### config.mk
export PLATFORM = ihp-sg13g2
export DESIGN_NAME = deskew_interp
export DESIGN_NICKNAME = d
export VERILOG_FILES = /design/src/rtl/deskew_interp.sv
export SDC_FILE = /design/constraint.sdc
export NUM_CORES = 1
export LEC_CHECK = 0
export BUFFER_PORTS_ARGS = -buffer_cell sg13g2_buf_4
export CAP_MARGIN = 20
export CORE_MARGIN = 20
export CORE_UTILIZATION = 46
export CTS_BUF_LIST = sg13g2_buf_4 sg13g2_buf_8
export CTS_CLUSTER_SIZE = 7
export DETAILED_ROUTE_END_ITERATION = 16
export MAX_ROUTING_LAYER = Metal4
export PLACE_DENSITY = 0.82
export RECOVER_POWER = 25
export SLEW_MARGIN = 30
export SYNTH_ARGS = -nofsm -noshare
export SYNTH_HDL_FRONTEND = slang
export SYNTH_SLANG_ARGS = --single-unit
### constraint.sdc
create_clock -name clk -period 1.2 [get_ports clk]
set_input_delay 0.12 -clock clk [delete_from_list [all_inputs] [get_ports clk]]
set_output_delay 0.12 -clock clk [all_outputs]
set_load 0.02 [all_outputs]
### src/rtl/deskew_interp.sv
// deskew_interp: fetches the source pixel(s) addressed by a Q10.14 x-prime coordinate and blends them.
// Define INTERP_BILINEAR_EN for a two-tap linear blend; otherwise nearest neighbour is built.
module deskew_interp #(
    parameter int               PIX_W  = 8,
    parameter int               FRAC_W = 8,
    parameter logic [PIX_W-1:0] FILL   = 8'h00
) (
    input  logic             clk,
    input  logic             rst,
    input  logic             sclr,
    input  logic [8:0]       img_dim,
    input  logic             in_valid,
    output logic             in_ready,
    input  logic [23:0]      xp_in,
    input  logic [8:0]       x_in,
    input  logic [8:0]       y_in,
    output logic             mem_rd,
    output logic [17:0]      mem_addr,
    input  logic [PIX_W-1:0] mem_rdata,
    output logic             out_valid,
    input  logic             out_ready,
    output logic [PIX_W-1:0] pix_out,
    output logic [8:0]       out_x,
    output logic [8:0]       out_y,
    output logic             out_oob
);
    typedef enum logic [2:0] {S_IDLE, S_RD0, S_RD1, S_MUL, S_OUT} state_t;

    state_t            r_state, w_next;
    logic [8:0]        w_xi;
    logic [FRAC_W-1:0] w_w;
    logic              w_oob, w_clamp, w_accept;
    logic [8:0]        w_col0;
    logic [PIX_W-1:0]  w_result;
    logic [17:0]       r_addr;
    logic [PIX_W-1:0]  r_pix;
    logic [8:0]        r_x, r_y;
    logic              r_oob;
    logic              w_unused;

    assign w_xi     = xp_in[22:14];
    assign w_w      = xp_in[13:14-FRAC_W];
    assign w_oob    = xp_in[23] | (w_xi > img_dim);
    assign w_clamp  = (w_xi == img_dim);
    assign w_accept = in_valid & (r_state == S_IDLE) & ~sclr;
    assign w_unused = ^{xp_in[13-FRAC_W:0], w_w};

`ifdef INTERP_BILINEAR_EN
    localparam int             SUM_W    = PIX_W + FRAC_W + 2;
    localparam logic [FRAC_W:0] ONE     = {1'b1, {FRAC_W{1'b0}}};
    localparam logic [SUM_W-1:0] HALF   = {{(SUM_W-FRAC_W){1'b0}}, 1'b1, {(FRAC_W-1){1'b0}}};
    localparam state_t         RD0_NEXT = S_RD1;

    logic [17:0]       r_addr1;
    logic [FRAC_W-1:0] r_w;
    logic [PIX_W-1:0]  r_p0;
    logic [FRAC_W:0]   w_wInv;
    logic [SUM_W-1:0]  w_sum;

    assign w_col0   = w_xi;
    assign w_wInv   = ONE - {1'b0, r_w};
    assign w_sum    = SUM_W'(r_p0) * SUM_W'(w_wInv) + SUM_W'(mem_rdata) * SUM_W'(r_w) + HALF;
    assign w_result = PIX_W'(w_sum >> FRAC_W);

    // Second tap address is decided at accept; at the right edge both taps hit the same column.
    always_ff @(posedge clk or posedge rst) begin
        if (rst) begin
            r_addr1 <= '0;
            r_w     <= '0;
            r_p0    <= '0;
        end else if (sclr) begin
            r_addr1 <= '0;
            r_w     <= '0;
            r_p0    <= '0;
        end else begin
            if (w_accept) begin
                r_addr1 <= {y_in, w_clamp ? w_xi : w_xi + 9'd1};
                r_w     <= w_w;
            end
            if (r_state == S_RD1) r_p0 <= mem_rdata;
        end
    end
`else
    localparam state_t RD0_NEXT = S_MUL;

    assign w_col0   = (w_w[FRAC_W-1] && !w_clamp) ? w_xi + 9'd1 : w_xi;
    assign w_result = mem_rdata;
`endif

    always_ff @(posedge clk or posedge rst) begin
        if (rst) r_state <= S_IDLE;
        else     r_state <= w_next;
    end

    always_comb begin
        w_next    = r_state;
        in_ready  = 1'b0;
        mem_rd    = 1'b0;
        out_valid = 1'b0;
        case (r_state)
            S_IDLE: begin
                in_ready = 1'b1;
                if (w_accept) w_next = w_oob ? S_OUT : S_RD0;
            end
            S_RD0: begin
                mem_rd = 1'b1;
                w_next = RD0_NEXT;
            end
            S_RD1: begin
                mem_rd = 1'b1;
                w_next = S_MUL;
            end
            S_MUL: w_next = S_OUT;
            S_OUT: begin
                out_valid = 1'b1;
                if (out_ready) w_next = S_IDLE;
            end
            default: w_next = S_IDLE;
        endcase
        if (sclr) w_next = S_IDLE;
    end

    // mem_addr is a register so it holds between reads; out-of-range pixels never touch it.
    always_ff @(posedge clk or posedge rst) begin
        if (rst) begin
            r_addr <= '0;
            r_pix  <= '0;
            r_x    <= '0;
            r_y    <= '0;
            r_oob  <= 1'b0;
        end else if (sclr) begin
            r_addr <= '0;
            r_pix  <= '0;
            r_x    <= '0;
            r_y    <= '0;
            r_oob  <= 1'b0;
        end else begin
            if (w_accept) begin
                r_x   <= x_in;
                r_y   <= y_in;
                r_oob <= w_oob;
                if (w_oob) r_pix  <= FILL;
                else       r_addr <= {y_in, w_col0};
            end
`ifdef INTERP_BILINEAR_EN
            if (r_state == S_RD0) r_addr <= r_addr1;
`endif
            if (r_state == S_MUL) r_pix <= w_result;
        end
    end

    assign mem_addr = r_addr;
    assign pix_out  = r_pix;
    assign out_x    = r_x;
    assign out_y    = r_y;
    assign out_oob  = r_oob;
endmodule

After elaboration in Yosys (flattened, before gate mapping). Cells that the tools add are included. W data, S select, Z words.

Flip-flop bits (word level): 48. Output and inout port bits: 48.

Add/subtract/negate cells: 1. Magnitude comparators: 1. Equal/unequal tests: 8. Muxes and demuxes: 22. Bitwise operators: 4. Reduce and logical (&&, ||, !) cells: 10.

Operator list (number): $mux W18 (3); $mux W9 (5); $mux W8 (4); $mux W3 (4); $pmux W3 S4 (1); $add A9 B1 Y9 const B (1); $eq A9 B9 Y1 (1); $gt A9 B9 Y1 (1); $eq A3 B2 Y1 const B (2); $ne A3 B3 Y1 const B (2); $reduce_and A2 Y1 (3); $reduce_bool A3 Y1 (2); $mux W1 (5); $eq A3 B1 Y1 const B (1); $eq A3 B3 Y1 const B (1); $logic_not A3 Y1 (1); $and A1 B1 Y1 (2); $ne A2 B2 Y1 const B (1); $reduce_bool A2 Y1 (1); $reduce_or A2 Y1 (1); $logic_and A1 B1 Y1 (1); $logic_not A1 Y1 (1); $not A1 Y1 (1); $or A1 B1 Y1 (1).

Depth between registers and ports, before layout. Gate-level depths: netlist (run 1).

Depth in word-level cells: 7. Mapped depth: 8. Depth with buffers taken out: 7.

Worst setup path before layout (run 1). Ideal clock, no wire load.

Kind: register to register. Start point: register r_state[2]. End point: register r_addr[3], in the netlist mem_addr[3]. Setup time: 125 ps. Data arrival time: 1185 ps. Required time: 1075 ps. Slack: -110 ps. Cell stages (with the launch flop): 9. Path buffers: 2. Clock period less this slack: 1310 ps. Cells stage by stage: dfrbpq_1 > buf_4 > nor3_2 > nand2_2 > or3_1 > a21oi_2 > buf_8 > nor2_2 > nor3_2.

Cells in the longest elaborated chain, start to end: 5.

RTL lines: start, declared (line 29) `state_t r_state, w_next;`; start signal, assigned (line 92) `else r_state <= w_next;`; $logic_not A3 Y1 (line 45) `assign w_accept = in_valid & (r_state == S_IDLE) & ~sclr;`; $and A1 B1 Y1 (2 in series) (line 45); $reduce_bool A2 Y1 (no line); $reduce_and A2 Y1 (no line); end signal, assigned (line 143) `else r_addr <= {y_in, w_col0};`; end, declared (line 35) `logic [17:0] r_addr;`.

No other way between the ends. A chain may end at the register's enable or synchronous reset.

Worst setup path in the final report (run 1).
Start point: input xp_in[19]. End point: register r_pix[7], in the netlist pix_out[7].

Cells in the longest elaborated chain, start to end: 4.

RTL lines: start, declared (line 14) `input logic [23:0] xp_in,`; $gt A9 B9 Y1 (line 43) `assign w_oob = xp_in[23] | (w_xi > img_dim);`; $or A1 B1 Y1 (line 43); $reduce_bool A3 Y1 (no line); $reduce_and A2 Y1 (no line); end signal, assigned (line 148) `if (r_state == S_MUL) r_pix <= w_result;`; end, declared (line 36) `logic [PIX_W-1:0] r_pix;`.

No other way between the ends.

==> qor.csv, run 1 <==
metric,value,unit
status,"complete, no violations",
top-count cell post-synth,nand2_1,
antenna-violating nets left,0,
relative slew slack,90.6,%
Min-Delay Startpoint,y_in[2],
Area after DPL,6500,sq um
fin crit share,98.6,%
crit path DAT,1300,ps
H-tree level count,3,
predominant post-synthesis flop cell,dfrbpq_1,
Final Instance Area,6790,sq um
Hold Path Sink,mem_addr[11],
Critical Path Source,xp_in[19],
vias in the first global route,2572,
max-fanout violation count,0,
Syn Nets,343,
antenna violations before repair,0,
"FF+latch count, synth",48,
die area,19700,sq um
cell area after synthesis,4640,sq um
"top cells by count, synth","52 x nand2_1, 48 x dfrbpq_1, 23 x a21oi_1",
Pins Over Slew Limit,0,
DR WL/cell,25.7,um
filler cell count,466,
layout net count,513,
Ys Warns,1,
Rows,25,
reg2reg path depth,9,
synthesized instance count,279,
Total GRT Usage,10.9,%
Inst Count DP,435,
total CTS buffers,9,
1st-iter DRT viols,151,
largest net degree at the start of global routing,9,
Final Setup Violations,0,
routed wire length,11500,um
RSZ-0062 raised after global routing,yes,
crit path time final,1180,ps
Fin. Hold Viols,0,
Initial Utilization,49.2,%
post-route setup slack,17.0,ps
total power,3.93,mW
Die Ht,140,um
Root Driver,buf_4,
post-synth cell types,33,
Yosys top cell area share,50.7,%
"Hold-fix buffers, CTS",0,
first-pass GRT wire length,17300,um
Crit Path Category,primary input to register,
clock latency on the worst-skew pair,230,ps
Post-Route Skew,4.48,ps
CTS tree,built,
share of layout cells above drive strength 1,36.9,%
maximum root-to-sink buffer count,2,
Final Util,71.9,%
Num Clock Sinks,48,
Worst Hold Depth,3,
Clock transition at path regs,50,ps
VDD IR max,0.00700,V
Hold WC Path Type,primary input to register,
GP Congestion,0.711,
"worst slack, placed",-205,ps
total number of vias,2549,
hold_ws,55.7,ps
CP max FO,8,
Reg-to-Reg End,mem_addr[10],
# diodes,0,
Die X-Extent,140,um
max-cap violation count,0,
Port Buffers,98,
Core ar.,9430,sq um
CP Capture Type,register,
synthesized area per cell,16.6,sq um
"Cell Count, Final, Fillers Out",447,
"Seq/Total Area, Yosys",50.7,%
Required @ worst endpoint,1310,ps
synth-to-layout area growth,46.3,%
reg2reg start,r_state[2],
reg2reg setup slack,30,ps
top post-synthesis cells by area,"dfrbpq_1 51%, nand2_1 8.1%, a21oi_2 5.0%",
leading area contributor after synthesis,dfrbpq_1,
Tap Cells,0,
startpoint types,primary input,
setup TNS,0,ps
Leak,216,nW
DR vias/cell,5.70,
Tightest Pin Transition,237,ps
1st-pass router iterations,4,
drc violations,0,
Power Density,580,nW/um^2
Max Fclk,845,MHz
# IOs,112,
total gr overflow,0,
hpwl dp,9630,um
==> layout by cell type, fill, tap and decap left out, types with 3 or more instances in the layout <==
master,count
nor2_2,5
buf_2,8
nor2_1,8
a21oi_2,16
o21ai_1,14
xnor2_1,4
a21o_1,11
buf_1,57
a21oi_1,23
inv_1,14
nand4_1,4
a221oi_1,3
nor3_2,5
nor3_1,9
buf_4,106
xor2_1,5
nand2b_1,8
dfrbpq_1,47
buf_8,6
nand2_2,11
and2_1,10
nand2_1,51
==> cells by family (layout without fill, tap and decap cells) <==
group           count (synthesis)  count (layout)  synth area share, %
buf+inv                        27             195                 4.73
flops                          48              48                 50.7
compound gates                 68              68                 16.5
xor+xnor                        9               9                 2.82
simple gates                  127             127                 25.3
==> layout make-up <==
class                      count  area, sq um  area share (%)
multi-input combinational    204         2080            30.6
timing repair buffer         171         2140            31.6
clock buffer                   9          131            1.93
inverter                      15         83.5            1.23
sequential                    48         2350            34.7
==> layer usage <==
metal,vias to the layer above,wire (um),track usage (%)
Metal5,-,0,-
Metal4,0,244,0
Metal3,51,4810,11.5
Metal2,1177,6450,21.0
Metal1,1321,-,-
==> power by group <==
| part | switching [mW] | internal, mW |
|---|---|---|
| logic | 0.479 | 0.445 |
| registers | 0.0566 | 2.35 |
| clock network | 0.325 | 0.276 |
| total | 0.861 | 3.07 |
==> how the worst max path moves through the flow <==
stage | to | slack (ps) | cells past startpoint
floorplan | mem_addr[3] | -90 | 8
global placement | pix_out[2] | -170 | 10
detailed placement | pix_out[7] | -200 | 9
CTS | mem_addr[6] | 20 | 8
global route | pix_out[1] | -40 | 10
finish | pix_out[7] | 20 | 10
==> registers in the layout, summed over array words and instances (netlist names) <==
register,cells
mem_addr,18
out_x,9
out_y,9
pix_out,8
r_state,3
out_oob,1
==> worst max-delay path, stage by stage <==
cell	delay, ps
buf_4	60
buf_2	90
nand2b_1	80
nand2_2	70
nor4_2	170
a221oi_1	140
buf_2	120
a21o_1	140
a21oi_2	170
a21o_1	150
==> timing repair <==
action / CTS / global route
gates cloned: 0 / 0
pin swaps: 0 / 21
endpoints found under the hold margin: 0 / 0
endpoints found under the setup margin: 1 / 35
resized for setup: 1 / 18
setup buffers: 0 / 4
No activity file was read; power rests on OpenSTA's default activity.
==> inputs of run 2 (changes only) <==
- CORE_UTILIZATION: 46 -> 55
- HOLD_SLACK_MARGIN: not set -> 0.06
- PLACE_DENSITY: 0.82 -> 0.92
- clock period: 1.2 -> 1.4 ns (I/O delays scaled with it)
==> run 2 against run 1 <==
Net effect:
- clock skew up 1.3 ps
- first-iteration DRC count is 34% higher
- setup slack better by 140 ps
- hold slack gained 25 ps
- flip-flop and latch count did not move
- non-clock buffer count down 31
- register-to-register slack gained 150 ps
- via count down 1.9%
- clock power fell by 12%
- global-route usage is 1.6 points higher
- critical path type unchanged
- highest routed layer unchanged
==> qor.csv, run 2 (same netlist as run 1, synthesis figures left out) <==
metric,value,unit,change
status,"complete, no violations",,
Initial Utilization,58.2,%,+9.0 points
Final Setup Violations,0,,unchanged
fin crit share,88.9,%,
CTS tree,built,,
Logic pwr share,22.5,%,-1.0 points
"commonest cells after routing, fill and taps aside","107 x buf_4, 52 x nand2_1, 48 x dfrbpq_1",,
Crit Path Category,primary input to register,,
Core ar.,7970,sq um,-16%
Psw,0.746,mW,-13%
Die Ht,132,um,-6.1%
Die X-Extent,132,um,-6.1%
die area,17400,sq um,-12%
Pins Over Slew Limit,0,,unchanged
Critical Path Slowest Stage Cell,or4_1,,
drc violations,0,,unchanged
antenna violations before repair,0,,unchanged
layout net count,482,,-6.0%
Power Density,519,nW/um^2,-10%
1st-pass router iterations,4,,unchanged
Hold Path Sink,out_x[2],,
maximum root-to-sink buffer count,2,,unchanged
crit path DAT,1360,ps,+60 ps
Reg-to-Reg End,out_y[3],,
Post-Route Skew,5.81,ps,+1.33 ps
Root Driver,buf_4,,
total gr overflow,0,,unchanged
1st-iter DRT viols,202,,+34%
internal power,2.60,mW,-15%
total setup buffers inserted after CTS,0,,unchanged
total CTS buffers,9,,unchanged
reg2reg path depth,7,,-2
filler cell count,334,,-28%
"Hold-fix buffers, CTS",0,,unchanged
Reg area,2350,sq um,about the same
"most common cell after layout, fill and taps aside",buf_4,,
crit path time final,1240,ps,
Min-Delay Startpoint,x_in[2],,
Final Util,80.9,%,+9.0 points
Clock transition at path regs,50,ps,about the same
DR vias/cell,6.01,,+5.4%
Worst Hold Depth,3,,unchanged
critical-path cell list,"buf_4, nand2b_1, o21ai_1, or4_1, a221oi_1, buf_1, a21o_1, a21oi_2, a21o_1",,
Port Buffers,98,,unchanged
startpoint types,primary input,,
CP max FO,8,,unchanged
synth-to-layout area growth,39.0,%,
reg2reg setup slack,180,ps,+150 ps
clock latency on the worst-skew pair,230,ps,about the same
largest net degree at the start of global routing,9,,unchanged
CP max stage delay,240,ps,+70 ps
# diodes,0,,unchanged
Tightest Pin Transition,434,ps,+197 ps
vias in the first global route,2494,,-3.0%
clock share of power,15.8,%,+0.5 points
CP Capture Type,register,,
hpwl dp,9270,um,-3.7%
Post-CTS Resized,0,,-1
max reg flops,18,,unchanged
antenna-violating nets left,0,,unchanged
Max Fclk,804,MHz,
Tap Cells,0,,unchanged
Num Clock Sinks,48,,unchanged
reg2reg start,r_state[0],,
most frequent CP cell,a21o_1,,
H-tree level count,3,,unchanged
relative slew slack,82.7,%,-7.9 points
Net Sw Frac,22.3,%,+0.40 points
max-cap violation count,0,,unchanged
Required @ worst endpoint,1510,ps,+200 ps
Total GRT Usage,12.5,%,+1.6 points
Hold WC Path Type,primary input to register,,
max-fanout violation count,0,,unchanged
VDD IR max,0.00604,V,-14%
Rows,23,,-8.0%
hold_ws,80.9,ps,+25.3 ps
Fin. Hold Viols,0,,unchanged
share of layout cells above drive strength 1,37.3,%,+0.35 points
first-pass GRT wire length,17400,um,+0.71%
routed wire length,11700,um,+2.1%
GP Congestion,0.671,,-5.7%
# IOs,112,,unchanged
Flop pwr share,61.7,%,+0.5 points
Leak,149,nW,-31%
total number of vias,2500,,-1.9%
area of the multi-input gates,2070,sq um,-0.44%
DR WL/cell,28.2,um,+9.8%
RSZ-0062 raised after global routing,no,,
## run 2: worst max path at each step
stage / start / endpoint / cells after the start
3_3_place_gp: xp_in[16] / pix_out[1] / 9
4_1_cts: r_state[0] / out_y[1] / 7
2_1_floorplan: r_state[2] / mem_addr[3] / 8
5_1_grt: r_state[1] / out_y[3] / 7
6_report: xp_in[16] / pix_out[1] / 9
3_5_place_dp: xp_in[16] / pix_out[0] / 9
## run 2: final cells by class
class	instances	area share (%)
Sequential cell	48	36.5
Multi-Input combinational cell	204	32.1
Timing Repair Buffer	140	28.2
Clock buffer	9	2.03
Inverter	15	1.29
## run 2: power groups by stage
stage	combinational [mW]	sequential, mW	clock [mW]
finish	0.755	2.07	0.528
global route	0.813	2.07	0.585
CTS	0.747	2.06	0.533
detailed placement	0.741	2.09	0
global placement	0.719	2.08	0
floorplan	0.308	2.14	0
## run 2: worst max-delay path, delay by kind of cell
family | cells | cell delay (ps)
AOI/OAI and AO/OA | 5 | 710
buffers and inverters | 2 | 200
and+or+nand+nor | 2 | 310
## run 2: per-layer routing
metal / vias up / GRT usage, % / routed length [um]
Metal5: - / - / 0
Metal4: 0 / 0.0810 / 585
Metal3: 93 / 11.9 / 4550
Metal2: 1148 / 25.8 / 6610
Metal1: 1259 / - / -
## run 2: per-stage QoR
step | TNS [ps] | instances | instance area (sq um) | setup WS [ps] | total power, mW
4_1_cts | 0 | 412 | 6390 | 178 | 3.35
3_3_place_gp | 0 | 403 | 6260 | 10.1 | 2.80
2_1_floorplan | 0 | 279 | 4640 | 89.9 | 2.45
5_1_grt | 0 | 416 | 6450 | 85.8 | 3.47
6_report | 0 | 416 | 6450 | 156 | 3.35
3_5_place_dp | -522 | 403 | 6260 | -47.3 | 2.83
==> inputs of run 3 (changes only) <==
- ABC_AREA: not set -> 1
- CAP_MARGIN: 20 -> not set
- CORE_UTILIZATION: 55 -> 54
==> run 3 against run 2 <==
Net effect:
- clock power fell by 2%
- first-iteration DRC count fell by 50%
- hold slack got worse by 4.9 ps
- fmax fell by 3.7%
- synthesized area fell by 8.4%
- sequential share of layout area rose by 3.1 points
- combinational power rose by 7.9%
- cell count fell by 1.4%
- clock skew fell by 1.4 ps
- sequential power rose by 4%
- register-to-register slack got worse by 60 ps
- global-route usage fell by 1.1 points
==> qor.csv, run 3 <==
metric,value,unit,change
top-count cell post-synth,nand2_1,,
clock share of power,14.8,%,-1.0 points
status,"complete, no violations",,
Post-CTS Resized,0,,unchanged
Pins Over Slew Limit,0,,unchanged
1st-pass router iterations,4,,unchanged
Syn Nets,351,,+2.3%
Crit Path Category,primary input to register,,
"Seq/Total Area, Yosys",55.3,%,+4.7 points
"FF+latch count, synth",48,,unchanged
Power Density,588,nW/um^2,+13%
Tightest Pin Transition,242,ps,-192 ps
Flop pwr share,61.9,%,+0.2 points
top post-synthesis cells by area,"dfrbpq_1 55%, nand2_1 16%, o21ai_1 6.6%",,
post-synth cell types,26,,-21%
H-tree level count,3,,unchanged
max-cap violation count,0,,unchanged
crit path time final,1290,ps,+47.6 ps
drc violations,0,,unchanged
Core ar.,7340,sq um,-7.9%
total power,3.49,mW,+4.3%
total gr overflow,0,,unchanged
max reg flops,18,,unchanged
cell area after synthesis,4250,sq um,-8.4%
"top cells by count, synth","94 x nand2_1, 48 x dfrbpq_1, 38 x inv_1",,
Fin. Hold Viols,0,,unchanged
maximum root-to-sink buffer count,2,,unchanged
Final Setup Violations,0,,unchanged
post-route setup slack,108,ps,-47.6 ps
# IOs,112,,unchanged
Hold WC Path Type,primary input to register,,
Leak,138,nW,-7.3%
DR vias/cell,5.31,,-12%
Area after DPL,5790,sq um,-7.5%
total CTS buffers,9,,unchanged
setup TNS,0,ps,unchanged
startpoint types,primary input,,
hold_ws,76.1,ps,-4.85 ps
leading area contributor after synthesis,dfrbpq_1,,
max-fanout violation count,0,,unchanged
relative slew slack,90.3,%,+7.6 points
GP Congestion,0.668,,-0.45%
Num Clock Sinks,48,,unchanged
clock latency on the worst-skew pair,220,ps,about the same
"most common cell after layout, fill and taps aside",buf_4,,
layout net count,476,,-1.2%
share of layout cells above drive strength 1,32.2,%,-5.1 points
synthesized instance count,287,,+2.9%
predominant post-synthesis flop cell,dfrbpq_1,,
VDD IR max,0.0112,V,+86%
Root Driver,buf_4,,
Psw,0.792,mW,+6.1%
"worst slack, placed",-103,ps,-55.6 ps
Required @ worst endpoint,1490,ps,-20 ps
internal power,2.70,mW,+3.8%
Yosys top cell area share,55.3,%,+4.7 points
routed wire length,9810,um,-16%
Clock transition at path regs,50,ps,about the same
Total GRT Usage,11.4,%,-1.1 points
hpwl dp,8160,um,-12%
Net Sw Frac,22.7,%,+0.38 points
Ys Warns,1,,unchanged
antenna violations before repair,0,,unchanged
CP Capture Type,register,,
filler cell count,298,,-11%
CP max FO,8,,unchanged
Max Fclk,774,MHz,-3.7%
crit path DAT,1380,ps,+20 ps
"commonest cells after routing, fill and taps aside","107 x buf_4, 94 x nand2_1, 48 x dfrbpq_1",,
vias in the first global route,2288,,-8.3%
Final Instance Area,5940,sq um,-7.9%
largest net degree at the start of global routing,9,,unchanged
total number of vias,2178,,-13%
Die Ht,129,um,-2.4%
# diodes,0,,unchanged
fin crit share,92.3,%,+3.4 points
Die X-Extent,129,um,-2.4%
1st-iter DRT viols,102,,-50%
synthesized area per cell,14.8,sq um,-11%
die area,16600,sq um,-4.7%
CTS tree,built,,
first-pass GRT wire length,14800,um,-15%
Post-Route Skew,4.46,ps,-1.35 ps
antenna-violating nets left,0,,unchanged
Tap Cells,0,,unchanged
Logic pwr share,23.3,%,+0.8 points
DR WL/cell,23.9,um,-15%
Port Buffers,98,,unchanged
synth-to-layout area growth,39.8,%,
Initial Utilization,57.9,%,-0.35 points
Rows,22,,-4.3%
## run 3: cell types whose count changed in the layout (fill, tap and decap cells not counted), moves of 5 or more
| cell | before | now |
|---|---|---|
| and2_1 | 10 | 2 |
| a21oi_2 | 16 | 1 |
| nand2_1 | 52 | 94 |
| nor3_1 | 9 | 2 |
| xor2_1 | 5 | 0 |
| a21oi_1 | 23 | 1 |
| inv_1 | 14 | 38 |
| nand2_2 | 10 | 3 |
| buf_1 | 28 | 15 |
| o21ai_1 | 14 | 31 |
| nand3_1 | 2 | 18 |
| a21o_1 | 12 | 0 |
| nor2_1 | 8 | 17 |
## run 3: worst paths after layout
path / depth (start not counted) / startpoint / slack, ps / endpoint
setup / recovery: 15 / xp_in[20] / 110 / mem_addr[10]
hold / removal: 3 / mem_rdata[0] / 80 / pix_out[0]
setup reg to reg: 10 / r_state[0] / 120 / out_y[2]
hold reg to reg: 2 / pix_out[0] / 300 / pix_out[0]
max in group asynchronous: 4 / rst / 540 / mem_addr[13]
min in group asynchronous: 2 / rst / 360 / mem_addr[17]
## run 3: power groups by stage
stage	clock network (mW)	registers (mW)	logic (mW)
after floorplan	0	2.26	0.298
after global placement	0	2.18	0.790
after detailed placement	0	2.19	0.812
after CTS	0.520	2.16	0.817
after global routing	0.564	2.17	0.879
final	0.515	2.16	0.815
## run 3: metrics by stage
stage          cells  util (%)
6_report         410      80.9
3_5_place_dp     399      78.8
4_1_cts          408      80.6
2_1_floorplan    287         -
3_3_place_gp     399      78.8
5_1_grt          410      80.9
## run 3: per-layer routing
| metal | share of wire [%] | vias up | track usage [%] | routed length, um |
|---|---|---|---|---|
| Metal1 | - | 1179 | - | - |
| Metal2 | 57 | 966 | 21.5 | 5550 |
| Metal3 | 42 | 33 | 12.4 | 4120 |
| Metal4 | 1.3 | 0 | 0 | 131 |
| Metal5 | 0 | - | - | 0 |
## run 3: logic make-up (layout without fill, tap and decap cells)
logic type | count (synthesis) | in the layout | synth area share [%]
flops | 48 | 48 | 55.3
simple gates | 154 | 154 | 29.4
buf+inv | 51 | 174 | 7.86
compound gates | 34 | 34 | 7.43
## run 3: timing repair
action                                  in CTS  in global routing
hold endpoints to repair                     0                  1
hold buffers                                 0                  1
setup buffers                                0                  1
endpoints found under the setup margin       0                  2
## run 3: final cells by class
cell class                      count  area [sq um]  share of cell area (%)
Sequential cell                    48          2350                    39.6
Timing Repair Buffer              120          1620                    27.3
Multi-Input combinational cell    188          1560                    26.3
Inverter                           45           272                    4.58
Clock buffer                        9           131                    2.20
## run 3: worst max-delay path: stages
cell	delay [ps]
buf_4	70
inv_2	40
nor2_2	30
nor2_1	100
nand2_1	80
nor2_1	90
nand3_1	170
and2_1	120
nand2_1	50
nand2b_2	110
nand2_2	60
nand2_2	100
buf_4	130
nand2_1	40
o21ai_1	60
